[src/rtl/serial_adder_if.sv]
// Operand/result bundle for serial_adder: start handshake, operands, mode,
// status flags and the registered result.
interface serial_adder_if #(
  parameter int unsigned WIDTH = 8
);
  logic             start;
  logic [WIDTH-1:0] A;
  logic [WIDTH-1:0] B;
  logic             CIN;
  logic             SUB;
  logic             busy;
  logic             done;
  logic [WIDTH-1:0] SUM;
  logic             COUT;
  logic             OVF;

  modport master (
    output start, A, B, CIN, SUB,
    input  busy, done, SUM, COUT, OVF
  );

  modport slave (
    input  start, A, B, CIN, SUB,
    output busy, done, SUM, COUT, OVF
  );
endinterface

[src/rtl/serial_adder.sv]
// Bit-serial adder/subtractor: one full-adder bit per clock, LSB first,
// result published after WIDTH RUN cycles with a one-cycle done pulse.
module serial_adder #(
  parameter int unsigned WIDTH = 8
) (
  input logic          clk,
  input logic          rst,
  serial_adder_if.slave bus
);
  localparam int unsigned CW = (WIDTH > 1) ? $clog2(WIDTH) : 1;

  typedef enum logic [1:0] {IDLE, RUN, DONE} state_t;

  state_t           state_q, state_d;
  logic [WIDTH-1:0] a_q, a_d, b_q, b_d;
  logic [WIDTH-1:0] res_q, res_d, sum_q, sum_d;
  logic [CW-1:0]    cnt_q, cnt_d;
  logic             carry_q, carry_d, cout_q, cout_d, ovf_q, ovf_d;
  logic             bit_s, bit_c;

  always_comb begin
    state_d = state_q;
    a_d     = a_q;
    b_d     = b_q;
    res_d   = res_q;
    sum_d   = sum_q;
    cnt_d   = cnt_q;
    carry_d = carry_q;
    cout_d  = cout_q;
    ovf_d   = ovf_q;
    bit_s   = a_q[0] ^ b_q[0] ^ carry_q;
    bit_c   = (a_q[0] & b_q[0]) | (a_q[0] & carry_q) | (b_q[0] & carry_q);

    case (state_q)
      IDLE, DONE: begin
        if (bus.start) begin
          // Subtraction is A + ~B + 1, so the mode only changes the load.
          a_d     = bus.A;
          b_d     = bus.SUB ? ~bus.B : bus.B;
          carry_d = bus.SUB | bus.CIN;
          cnt_d   = '0;
          res_d   = '0;
          state_d = RUN;
        end else begin
          state_d = IDLE;
        end
      end
      RUN: begin
        a_d     = a_q >> 1;
        b_d     = b_q >> 1;
        carry_d = bit_c;
        res_d   = (res_q >> 1) | (WIDTH'(bit_s) << (WIDTH - 1));
        cnt_d   = cnt_q + CW'(1);
        if (cnt_q == CW'(WIDTH - 1)) begin
          // carry_q here is the carry into the MSB.
          sum_d   = res_d;
          cout_d  = bit_c;
          ovf_d   = carry_q ^ bit_c;
          state_d = DONE;
        end
      end
      default: state_d = IDLE;
    endcase
  end

  always_ff @(posedge clk) begin
    if (rst) begin
      state_q <= IDLE;
      a_q     <= '0;
      b_q     <= '0;
      res_q   <= '0;
      sum_q   <= '0;
      cnt_q   <= '0;
      carry_q <= 1'b0;
      cout_q  <= 1'b0;
      ovf_q   <= 1'b0;
    end else begin
      state_q <= state_d;
      a_q     <= a_d;
      b_q     <= b_d;
      res_q   <= res_d;
      sum_q   <= sum_d;
      cnt_q   <= cnt_d;
      carry_q <= carry_d;
      cout_q  <= cout_d;
      ovf_q   <= ovf_d;
    end
  end

  assign bus.busy = (state_q == RUN);
  assign bus.done = (state_q == DONE);
  assign bus.SUM  = sum_q;
  assign bus.COUT = cout_q;
  assign bus.OVF  = ovf_q;
endmodule

[src/flat_wrapper.sv]
// flat-port wrapper written by rule: the top's interface ports become plain ports
module serial_adder_flat 
#(
  parameter int unsigned WIDTH = 8
)
  (clk, rst, bus_start, bus_A, bus_B, bus_CIN, bus_SUB, bus_busy, bus_done, bus_SUM, bus_COUT, bus_OVF);
  serial_adder_if #(.WIDTH(WIDTH)) bus_i ();
  input logic clk;
  input logic rst;
  input wire logic [$bits(bus_i.start)-1:0] bus_start;
  input wire logic [$bits(bus_i.A)-1:0] bus_A;
  input wire logic [$bits(bus_i.B)-1:0] bus_B;
  input wire logic [$bits(bus_i.CIN)-1:0] bus_CIN;
  input wire logic [$bits(bus_i.SUB)-1:0] bus_SUB;
  output wire logic [$bits(bus_i.busy)-1:0] bus_busy;
  output wire logic [$bits(bus_i.done)-1:0] bus_done;
  output wire logic [$bits(bus_i.SUM)-1:0] bus_SUM;
  output wire logic [$bits(bus_i.COUT)-1:0] bus_COUT;
  output wire logic [$bits(bus_i.OVF)-1:0] bus_OVF;
  assign bus_i.start = bus_start;
  assign bus_i.A = bus_A;
  assign bus_i.B = bus_B;
  assign bus_i.CIN = bus_CIN;
  assign bus_i.SUB = bus_SUB;
  assign bus_busy = bus_i.busy;
  assign bus_done = bus_i.done;
  assign bus_SUM = bus_i.SUM;
  assign bus_COUT = bus_i.COUT;
  assign bus_OVF = bus_i.OVF;
  serial_adder #(.WIDTH(WIDTH)) u_core (.clk(clk), .rst(rst), .bus(bus_i));
endmodule
[config.mk]
export PLATFORM = ihp-sg13g2
export DESIGN_NAME = serial_adder_flat
export DESIGN_NICKNAME = d
export VERILOG_FILES = /design/src/rtl/serial_adder_if.sv /design/src/rtl/serial_adder.sv /design/src/flat_wrapper.sv
export SDC_FILE = /design/constraint.sdc
export NUM_CORES = 1
export LEC_CHECK = 0
export BUFFER_PORTS_ARGS = -buffer_cell sg13g2_buf_4
export CAP_MARGIN = 20
export CORE_UTILIZATION = 50
export DETAILED_ROUTE_END_ITERATION = 10
export PLACE_DENSITY = 0.84
export SETUP_SLACK_MARGIN = 0.1
export SYNTH_ARGS = -nofsm -noshare
export SYNTH_HDL_FRONTEND = slang
export SYNTH_SLANG_ARGS = --single-unit
[constraint.sdc]
create_clock -name clk -period 0.8 [get_ports clk]
set_input_delay 0.08 -clock clk [delete_from_list [all_inputs] [get_ports clk]]
set_output_delay 0.08 -clock clk [all_outputs]
set_load 0.01 [all_outputs]
## Word level (Yosys, flattened, before mapping)

Index checks and enable logic that the tools add are counted.

| operators by class | value |
|---|---|
| add/sub/neg operators | 1 |
| eq/ne operators | 5 |
| muxes and demuxes | 14 |
| bitwise gates (word level) | 11 |
| reduce and logical (&&, ||, !) cells | 5 |

Operators with widths:

| operator | count |
|---|---|
| one-hot mux 8 bit (2 select lines) | 3 |
| 2-to-1 mux 8 bit | 4 |
| inverter 8 bit | 1 |
| OR 7 x 8 -> 8 bit | 1 |
| one-hot mux 3 bit (2 select lines) | 1 |
| one-hot mux 2 bit (2 select lines) | 1 |
| AND reduction 2 bit | 2 |
| adder 3 x 1 -> 3 bit, second input constant | 1 |
| AND 1 bit | 3 |
| == test 3 bit, second input constant | 1 |
| 2-to-1 mux 3 bit | 1 |
| OR 1 bit | 3 |
| XOR 1 bit | 3 |
| == test 2 x 1 -> 1 bit, second input constant | 1 |
| == test 2 bit, second input constant | 1 |
| zero test 2 bit | 1 |
| 2-to-1 mux 1 bit | 2 |
| 2-to-1 mux 2 bit | 1 |
| != test 2 x 1 -> 1 bit, second input constant | 1 |
| != test 2 bit, second input constant | 1 |
| one-hot mux 1 bit (2 select lines) | 1 |
| nonzero test 2 bit | 1 |
| OR reduction 2 bit | 1 |

| storage, ports and cells | value |
|---|---|
| register bits | 40 |
| bits of input ports | 21 |
| output and inout port bits | 12 |
| word-level logic and storage cells | 45 |

## Longest topological paths before layout

Gate-level depths: netlist (run 1).

| depth | value |
|---|---|
| word-level depth | 4 |
| depth in mapped cells | 6 |

## Least setup slack after synthesis (run 1)

Ideal clock, no wire load.

| timing path | value |
|---|---|
| path kind | register to register |
| start | reg u_core.state_q[1] |
| end | reg u_core.b_q[0] |
| library setup time | 127 ps |
| arrival | 722 ps |
| data required time | 673 ps |
| setup slack | -48 ps |
| cell stages (with the launch flop) | 7 |
| buffers on the path | 1 |
| cell sequence | dfrbpq_1 > nand2b_2 > inv_8 > nor2_2 > buf_8 > nand2_2 > a21oi_2 |

| between the ends | value |
|---|---|
| cells in the longest elaborated chain, start to end | 4 |

Ends and longest elaborated chain:

| item | RTL line | text |
|---|---|---|
| from (decl) | serial_adder.sv:14 | `state_t state_q, state_d;` |
| from (signal assigned) | serial_adder.sv:78 | `state_q <= state_d;` |
| == test 2 bit or zero test 2 bit (tied branches) | serial_adder.sv:34 | `case (state_q)` |
| OR reduction 2 bit | serial_adder.sv:34 |  |
| != test 2 bit (no source line) or nonzero test 2 bit (tied branches) | -- |  |
| AND reduction 2 bit (no source line) | -- |  |
| to (signal assigned) | serial_adder.sv:70 | `b_q <= '0;` |
| to (signal assigned) | serial_adder.sv:80 | `b_q <= b_d;` |
| to (decl) | serial_adder.sv:15 | `logic [WIDTH-1:0] a_q, a_d, b_q, b_d;` |

Parallel ways exist; a longest one is shown, timed or not.
A chain may end at the register's enable or synchronous reset.

## Worst setup path in the final report (run 1)

| timing path | value |
|---|---|
| start | reg u_core.state_q[1] |
| end | reg u_core.res_q[4] |

| between the ends | value |
|---|---|
| cells in the longest elaborated chain, start to end | 4 |

Ends and longest elaborated chain:

| item | RTL line | text |
|---|---|---|
| == test 2 bit or zero test 2 bit (tied branches) | serial_adder.sv:34 |  |
| OR reduction 2 bit | serial_adder.sv:34 |  |
| != test 2 bit (no source line) or nonzero test 2 bit (tied branches) | -- |  |
| AND reduction 2 bit (no source line) | -- |  |
| to (signal assigned) | serial_adder.sv:81 | `res_q <= res_d;` |
| to (decl) | serial_adder.sv:16 | `logic [WIDTH-1:0] res_q, res_d, sum_q, sum_d;` |

Parallel ways exist; a longest one is shown, timed or not.

==> results.py, run 1 <==
metrics = {
    "timing": {
        "worst_slew_pin_slew_ns": 0.2122,
        "finClkSkew_ns": 0.009422,
        "setup_viol": 41,
        "fin_crit_sh": 1.220,
        "hold_viol_final": 0,
        "period_needed_ns": 0.9762,
        "timing.slew.headroom": 0.9154,
        "layout_setup_ws_ns": -0.1762,
        "drv_fanout": 0,
        "rsz0062_at_grt": "yes",
        "report.final.slew_viol_count": 0,
        "fmax_ghz": 1.024,
    },
    "cts": {
        "cts_sinks": 39,
        "cts_tree": "done",
        "htreeDepth": 3,
        "cts_buffers": 9,
        "cts_root_buffer": "buf_4",
        "clock_latency_ns": 0.23,
        "clk_pin_slew_ns": 0.05,
        "ctsHoldBuffers": 0,
        "clock_path_buffers": 2,
    },
    "die": {
        "die_w_um": 118.2,
        "pin_count": 33,
        "fp.dieH_um": 118.2,
        "row_count": 21,
        "tap_cells": 0,
        "dieArea_um2": 13970,
        "core_um2": 6554,
        "start_util": 0.5282,
    },
    "worst_setup_path": {
        "r2r-end": "u_core.res_q[4]",
        "reg2reg_depth": 7,
        "crit_chain": "nand2b_2 > buf_8 > inv_8 > nor2_2 > buf_8 > a22oi_1 > nor2_1",
        "max_stage_delay_ns": 0.19,
        "r2r-start": "u_core.state_q[1]",
        "regToRegSetupSlack_ns": -0.18,
        "cp.arrival_ns": 1.07,
        "critPathMaxFanout": 7,
        "slowest_stage": "dfrbpq_2",
        "critPathBufInv": 3,
        "cp.required_ns": 0.90,
        "path_class": "flop to flop",
        "critPathTopFamily": "simple AND/OR/NAND/NOR gates",
        "startpoint_type": "flop",
        "end_kind": "flop",
        "cpMostUsedCell": "buf_8",
    },
    "drt": {
        "detail-route-antenna-nets": 0,
        "drtPass1Iterations": 4,
        "wl_metal2_um": 4095,
        "wl_per_cell_um": 24.10,
        "wl_um": 7350,
        "top_layer_used": "Metal5",
        "vias_per_cell": 5.695,
        "drc": 0,
        "wl_metal3_um": 2668,
        "wl_metal4_um": 580,
        "drtIter0Drc": 85,
        "routed-via-count": 1737,
    },
    "power_and_ir_drop": {
        "p_leak_uw": 0.1419,
        "powerDensity_nw_per_um2": 836.2,
        "p_clk_frac": 0.225,
        "p_sw_uw": 753.3,
        "internal_power_uw": 3478,
        "irDropWorstVdd_v": 0.008358,
        "p_sw_frac": 0.1780,
        "p_seq_frac": 0.655,
        "power_frac_comb": 0.120,
    },
    "place": {
        "io_buffers": 32,
        "gp_congestion": 0.4551,
        "dp_worst_setup_slack_ns": -0.08018,
        "postPlaceCellArea_um2": 4431,
        "dp_hpwl_um": 4531,
    },
    "cells_and_area": {
        "nNetsFinal": 322,
        "post-route-util": 0.7721,
        "diodes": 0,
        "stdcell_area_um2": 5060,
        "areaGrowthSynthToFinish_pct": 46.17,
        "drive_gt1_frac": 0.4590,
        "layout_common_cells": "buf_4 (39), tiehi (39), dfrbpq_1 (34), nand2_2 (31), buf_1 (27)",
    },
    "synth": {
        "yosysUniqueCellTypes": 28,
        "synth.avg_cell_area_um2": 18.61,
        "seq_area_frac_synth": 0.5520,
        "synth_warnings": 1,
        "synth_seq_cells": 39,
        "synthCells": 186,
        "synth_area_um2": 3462,
    },
    "grt": {
        "gr-total-overflow": 0,
        "grt_first_pass_wirelength_um": 10810,
        "antenna_found_initial": 0,
        "grt_pass1_vias": 1741,
        "grt_start_max_net_pins": 9,
        "grt_usage": 0.07078,
    },
    "worst_hold_path": {
        "min_to": "u_core.cnt_q[1]",
        "min_path_cells": 2,
        "hold_path.class": "input pin to flop",
        "hold_start": "rst",
    },
    "job": {
        "max-cap-violations": 0,
    },
    "status": {
        "run_status": "complete, but fails checks",
        "failed_checks": "setup timing",
    },
}
## area by class of cell
type,instances,area [µm²]
flip-flops and latches,39,1920
multi-input cells,132,1519
fillers,243,1493
repair buffers,78,1143
tie cells,39,283.0
clock buffers,14,166.9
inverters,2,23.59
clock inverters,1,5.443
## power by group through the flow
stage | clock (µW) | combinational (µW) | sequential, µW
after global routing | 1060 | 548 | 2770
final | 953 | 508 | 2770
after detailed placement | 0 | 380 | 2800
after global placement | 0 | 372 | 2800
after floorplan | 0 | 253 | 2790
after CTS | 976 | 449 | 2770
## flip-flops by register name, summed over array words and instances, names as in the netlist
name	cells
u_core.a_q	8
u_core.b_q	8
u_core.bus.SUM	8
u_core.res_q	7
u_core.cnt_q	3
u_core.state_q	2
u_core.bus.COUT	1
u_core.bus.OVF	1
u_core.carry_q	1
## logic make-up (layout without fill, tap and decap cells)
| group | Yosys count | count (layout) | synth area share |
|---|---|---|---|
| AOI/OAI and AO/OA | 53 | 53 | 0.1722 |
| xor gates and xnor gates | 11 | 11 | 0.04613 |
| buffers and inverters | 14 | 95 | 0.05452 |
| DFF | 39 | 39 | 0.5520 |
| other | 1 | 39 | 0.002097 |
| and+or+nand+nor | 68 | 68 | 0.1730 |
## synth_stat cells
library cell  count  share of area
nor2b_1           1         0.0026
xor2_1            9          0.038
or2_2             1         0.0031
buf_1             4         0.0084
dfrbpq_1         39           0.55
tiehi             1         0.0021
nand2b_2          1         0.0042
xnor2_1           2         0.0084
inv_8             1         0.0052
nor2_2            3         0.0094
o21ai_1           3         0.0079
and3_1            1         0.0037
nand3_1           2         0.0052
buf_4             1         0.0042
a21oi_1          14          0.037
nor2_1           18          0.038
nor2b_2           1         0.0037
nor3_1            3         0.0079
nand2_2          12          0.038
buf_2             3         0.0079
nand2_1          21          0.044
nand2b_1          1         0.0026
a21oi_2          13          0.055
a221oi_1          1         0.0042
inv_1             1         0.0016
nand3b_1          3          0.011
a22oi_1          22          0.069
buf_8             4          0.027
## metrics by stage
step,setup TNS (ns),total power [µW],hold slack (ns),instances
finish,-4.731,4232,0.02901,305
global route,-6.537,4382,0.006347,305
CTS,-2.310,4192,0.004719,300
detailed placement,-1.282,3178,0.2503,275
global placement,-0.9026,3168,0.2455,275
floorplan,-0.4138,3044,0.2084,224
## timing repair
item,4_1_cts,5_1_grt
setup endpoints to repair,41,41
resized for setup,32,24
setup buffers,10,5
pin swaps,7,10
## how the worst max path moves through the flow
stage | from | end | slack (ns) | cells after the start
after global placement | u_core.state_q[1] | u_core.b_q[7] | -0.05 | 6
final | u_core.state_q[1] | u_core.res_q[4] | -0.18 | 7
after global routing | u_core.state_q[1] | u_core.res_q[4] | -0.24 | 7
after detailed placement | u_core.cnt_q[2] | u_core.bus.OVF | -0.08 | 5
after floorplan | u_core.state_q[1] | u_core.b_q[0] | -0.04 | 6
after CTS | u_core.state_q[1] | u_core.b_q[7] | -0.10 | 7
## metal layers
metal | vias up | GRT usage
Metal3 | 87 | 0.09885
Metal5 | - | 0
Metal4 | 4 | 0.005440
Metal2 | 776 | 0.1914
Metal1 | 870 | -
No activity file was read; power rests on OpenSTA's default activity.
==> run 2: changes to the inputs <==
- CORE_ASPECT_RATIO: default -> 1.75
- PLACE_DENSITY: 0.84 -> 0.75
==> results.py, run 2 (synthesis results as in run 1) <==
metrics = {
    "timing": {
        "report.final.slew_viol_count": 0,
        "setup_viol": 40,
        "worst_slew_pin_slew_ns": 0.2358,
        "finClkSkew_ns": 0.006509,
        "timing.slew.headroom": 0.9060,
        "drv_fanout": 0,
        "layout_setup_ws_ns": -0.1314,
        "fin_crit_sh": 1.164,
        "fmax_ghz": 1.074,
        "period_needed_ns": 0.9314,
        "hold_viol_final": 0,
        "rsz0062_at_grt": "yes",
    },
    "worst_setup_path": {
        "r2r-end": "u_core.bus.COUT",
        "startpoint_type": "flop",
        "slowest_stage": "dfrbpq_1",
        "startpoint": "u_core.state_q[1]",
        "regToRegSetupSlack_ns": -0.13,
        "critPathBufInv": 2,
        "path_class": "flop to flop",
        "end_kind": "flop",
        "cp.arrival_ns": 1.03,
        "crit_cells": 6,
        "reg2reg_depth": 6,
        "r2r-start": "u_core.state_q[1]",
        "critPathMaxFanout": 4,
        "critPathTopFamily": "simple AND/OR/NAND/NOR gates",
        "cp.required_ns": 0.90,
        "crit_chain": "nand2b_2 > buf_8 > or2_2 > buf_8 > nor2_2 > nor3_1",
        "cpMostUsedCell": "buf_8",
        "max_stage_delay_ns": 0.18,
    },
    "cells_and_area": {
        "drive_gt1_frac": 0.4381,
        "layout_common_cells": "buf_4 (40), tiehi (39), dfrbpq_1 (35), nand2_2 (30), buf_1 (26)",
        "areaGrowthSynthToFinish_pct": 45.96,
        "stdcell_area_um2": 5053,
        "final_common_cell": "buf_4",
        "nNetsFinal": 316,
        "fillerInstances": 284,
        "diodes": 0,
    },
    "grt": {
        "gr-total-overflow": 0,
        "grt_first_pass_wirelength_um": 10040,
        "grt_pass1_vias": 1632,
        "antenna_found_initial": 0,
        "grt_start_max_net_pins": 9,
        "grt_usage": 0.06522,
    },
    "cts": {
        "clk_pin_slew_ns": 0.04,
        "clock_latency_ns": 0.23,
        "cts_sinks": 39,
        "cts_tree": "done",
        "cts_buffers": 9,
        "htreeDepth": 3,
        "cts_root_buffer": "buf_4",
        "clock_path_buffers": 2,
    },
    "die": {
        "start_util": 0.5242,
        "fp.dieH_um": 145.1,
        "pin_count": 33,
        "tap_cells": 0,
        "core_um2": 6604,
        "row_count": 28,
        "die_w_um": 97.90,
        "dieArea_um2": 14200,
    },
    "job": {
        "max-cap-violations": 0,
    },
    "drt": {
        "wl_per_cell_um": 21.74,
        "drtPass1Iterations": 4,
        "drc": 0,
        "wl_um": 6499,
        "detail-route-antenna-nets": 0,
        "vias_per_cell": 5.214,
        "drtIter0Drc": 100,
        "routed-via-count": 1559,
    },
    "power_and_ir_drop": {
        "powerDensity_nw_per_um2": 843.3,
        "p_leak_uw": 0.1398,
        "irDropWorstVdd_v": 0.01084,
    },
    "place": {
        "gp_congestion": 0.4804,
        "io_buffers": 32,
        "dp_worst_setup_slack_ns": -0.05325,
        "dp_hpwl_um": 4524,
        "postPlaceCellArea_um2": 4391,
    },
    "worst_hold_path": {
        "hold_start": "rst",
        "min_path_cells": 2,
        "min_to": "u_core.cnt_q[1]",
        "hold_path.class": "input pin to flop",
    },
    "status": {
        "run_status": "complete, but fails checks",
        "failed_checks": "setup timing",
    },
}
[run 2: cell types whose count changed in the layout (fill, tap and decap cells not counted), sizes merged]
cell / before / now
dlygate4sd3: 0 / 1
buf: 92 / 85
[run 2: worst register-to-register path, stage delays in order (launching register included)]
cell      delay, ns
dfrbpq_1       0.18
nand2b_2       0.17
buf_8          0.12
or2_2          0.15
buf_8          0.09
nor2_2         0.05
nor3_1         0.04
[run 2: worst max path at each step]
| stage | endpoint | slack, ns |
|---|---|---|
| after global routing | u_core.bus.SUM[0] | -0.17 |
| after CTS | u_core.bus.SUM[0] | -0.09 |
| after floorplan | u_core.b_q[0] | -0.04 |
| final | u_core.bus.COUT | -0.13 |
| after global placement | u_core.a_q[4] | -0.02 |
| after detailed placement | u_core.cnt_q[1] | -0.05 |
[run 2: per-stage QoR]
step / hold WS (ns) / power, µW / cells / TNS [ns] / utilization
finish: 0.01158 / 4261 / 299 / -3.186 / 0.7651
global route: -0.003631 / 4404 / 299 / -4.964 / 0.7651
CTS: 0.003320 / 4152 / 295 / -2.624 / 0.7190
detailed placement: 0.2500 / 3167 / 277 / -0.8808 / 0.6648
global placement: 0.2430 / 3158 / 277 / -0.2212 / 0.6648
floorplan: 0.2084 / 3044 / 224 / -0.4138 / -
[run 2: area by class of cell]
cell class                      count  area (µm²)  share of cell area
Inverter                            2       23.59            0.004668
Clock inverter                      1       5.443            0.001077
Clock buffer                       14       166.9             0.03303
Sequential cell                    39        1918              0.3795
Timing Repair Buffer               72        1147              0.2269
Multi-Input combinational cell    132        1510              0.2987
Tie cell                           39       283.0             0.05601
[run 2: where the power goes]
group          internal, µW  switching (µW)
Clock                   486             459
Sequential             2730            39.7
Combinational           301             246
[run 2: metal layers]
metal / track usage / routed length, µm / vias up
Metal1: - / - / 855
Metal2: 0.1899 / 4002 / 684
Metal3: 0.08283 / 2408 / 20
Metal4: 0 / 89 / 0
Metal5: 0 / 0 / -
[run 2: timing repair]
item                                    in CTS  in global routing
hold endpoints to repair                     0                  1
pin swaps                                   13                 15
endpoints found under the setup margin      41                 41
setup buffers                                3                  3
gates cloned                                 0                  0
resized for setup                           26                 30
hold buffers                                 0                  1
==> run 3: changes to the inputs <==
- PLACE_DENSITY: 0.75 -> 0.73
- clock period: 0.8 -> 1.09 ns (I/O delays scaled with it)
==> results.py, run 3 (synthesis results as in run 1) <==
metrics = {
    "timing": {
        "finClkSkew_ns": 0.002489,
        "timing.slew.headroom": 0.9071,
        "drv_fanout": 0,
        "hold_viol_final": 0,
        "setup_viol": 0,
        "fmax_ghz": 1.066,
        "layout_setup_ws_ns": 0.1522,
        "report.final.slew_viol_count": 0,
        "worst_slew_pin_slew_ns": 0.2328,
        "rsz0062_at_grt": "no",
        "period_needed_ns": 0.9378,
        "fin_crit_sh": 0.8604,
        "fin_hold_ws_ns": 0.04521,
        "setup_tns_ns": 0,
    },
    "worst_setup_path": {
        "r2r-end": "u_core.bus.SUM[2]",
        "reg2reg_depth": 6,
        "startpoint": "u_core.state_q[1]",
        "cp.required_ns": 1.19,
        "path_class": "flop to flop",
        "r2r-start": "u_core.state_q[1]",
        "startpoint_type": "flop",
        "cp.arrival_ns": 1.04,
        "regToRegSetupSlack_ns": 0.15,
        "end_kind": "flop",
        "critPathMaxFanout": 6,
    },
    "cts": {
        "ctsHoldBuffers": 0,
        "cts_sinks": 39,
        "cts_buffers": 9,
        "cts_root_buffer": "buf_4",
        "htreeDepth": 3,
        "cts_tree": "done",
        "clk_pin_slew_ns": 0.04,
        "clock_path_buffers": 2,
        "clock_latency_ns": 0.23,
    },
    "cells_and_area": {
        "diodes": 0,
        "stdcell_area_um2": 4420,
        "layout_common_cells": "buf_4 (43), tiehi (39), dfrbpq_1 (37), a22oi_1 (22), nand2_1 (21)",
        "nNetsFinal": 302,
        "final_common_cell": "buf_4",
        "areaGrowthSynthToFinish_pct": 27.67,
        "drive_gt1_frac": 0.2964,
    },
    "power_and_ir_drop": {
        "p_leak_uw": 0.1591,
        "internal_power_uw": 2424,
        "p_sw_uw": 484.8,
        "irDropWorstVdd_v": 0.005811,
        "p_clk_frac": 0.212,
        "powerDensity_nw_per_um2": 658.1,
        "p_sw_frac": 0.1667,
        "power_frac_comb": 0.089,
        "p_seq_frac": 0.699,
        "power_uw": 2909,
    },
    "worst_hold_path": {
        "min_to": "u_core.bus.SUM[6]",
        "min_path_cells": 2,
        "hold_start": "rst",
        "hold_path.class": "input pin to flop",
    },
    "grt": {
        "grt_usage": 0.05939,
        "grt_first_pass_wirelength_um": 9115,
        "gr-total-overflow": 0,
        "grt_pass1_vias": 1499,
        "antenna_found_initial": 0,
        "grt_start_max_net_pins": 9,
    },
    "die": {
        "tap_cells": 0,
        "start_util": 0.5242,
        "row_count": 28,
        "fp.dieH_um": 145.1,
        "pin_count": 33,
        "dieArea_um2": 14200,
        "core_um2": 6604,
        "die_w_um": 97.90,
    },
    "drt": {
        "drtPass1Iterations": 4,
        "drtIter0Drc": 67,
        "drc": 0,
        "wl_per_cell_um": 20.43,
        "wl_um": 5719,
        "detail-route-antenna-nets": 0,
        "vias_per_cell": 5.225,
        "routed-via-count": 1463,
    },
    "place": {
        "io_buffers": 32,
        "dp_worst_setup_slack_ns": 0.1461,
        "postPlaceCellArea_um2": 4177,
        "dp_hpwl_um": 4307,
        "gp_congestion": 0.4845,
    },
    "status": {
        "run_status": "finished, final reports clean",
    },
    "job": {
        "max-cap-violations": 0,
    },
}
run 3: how the worst max path moves through the flow:
stage,slack (ns),to,depth (start not counted)
2_1_floorplan,0.24,u_core.b_q[0],6
3_3_place_gp,0.17,u_core.bus.COUT,5
3_5_place_dp,0.15,u_core.bus.COUT,5
4_1_cts,0.1,u_core.bus.SUM[2],6
5_1_grt,0.09,u_core.bus.SUM[7],5
6_report,0.15,u_core.bus.SUM[2],6
run 3: metrics by stage:
| stage | util | instances |
|---|---|---|
| final | 0.6692 | 280 |
| after CTS | 0.6563 | 274 |
| after detailed placement | 0.6324 | 262 |
| after floorplan | - | 224 |
| after global placement | 0.6324 | 262 |
| after global routing | 0.6692 | 280 |
run 3: area by class of cell:
class / instances / area (µm²)
fill: 340 / 2185
sequential: 39 / 1914
multi-input combinational: 132 / 1355
timing repair buffer: 58 / 707.6
tie: 39 / 283.0
clock buffer: 9 / 130.6
inverter: 2 / 23.59
clock inverter: 1 / 5.443
run 3: what timing repair did:
action	4_1_cts	5_1_grt
endpoints found under the setup margin	1	18
resized for setup	2	7
pin swaps	0	4
endpoints found under the hold margin	0	0
setup buffers	2	6
run 3: critical path, cell delays in order (launching register included):
cell and delay, ns:
dfrbpq_2 0.19, nand2b_2 0.16, buf_1 0.10, nor2_2 0.11
buf_8 0.11, nand2_1 0.05, a21oi_1 0.08
run 3: power by group through the flow:
stage / registers [µW] / logic, µW / clock network [µW]
2_1_floorplan: 2050 / 185 / 0
3_3_place_gp: 2050 / 243 / 0
3_5_place_dp: 2050 / 245 / 0
4_1_cts: 2030 / 250 / 631
5_1_grt: 2030 / 287 / 691
6_report: 2030 / 260 / 616
run 3: layer usage:
metal / global-route usage / up-vias / wire [µm]
Metal1: - / 823 / -
Metal2: 0.1644 / 629 / 3486
Metal3: 0.08205 / 11 / 2204
Metal4: 0 / 0 / 27
Metal5: 0 / - / 0
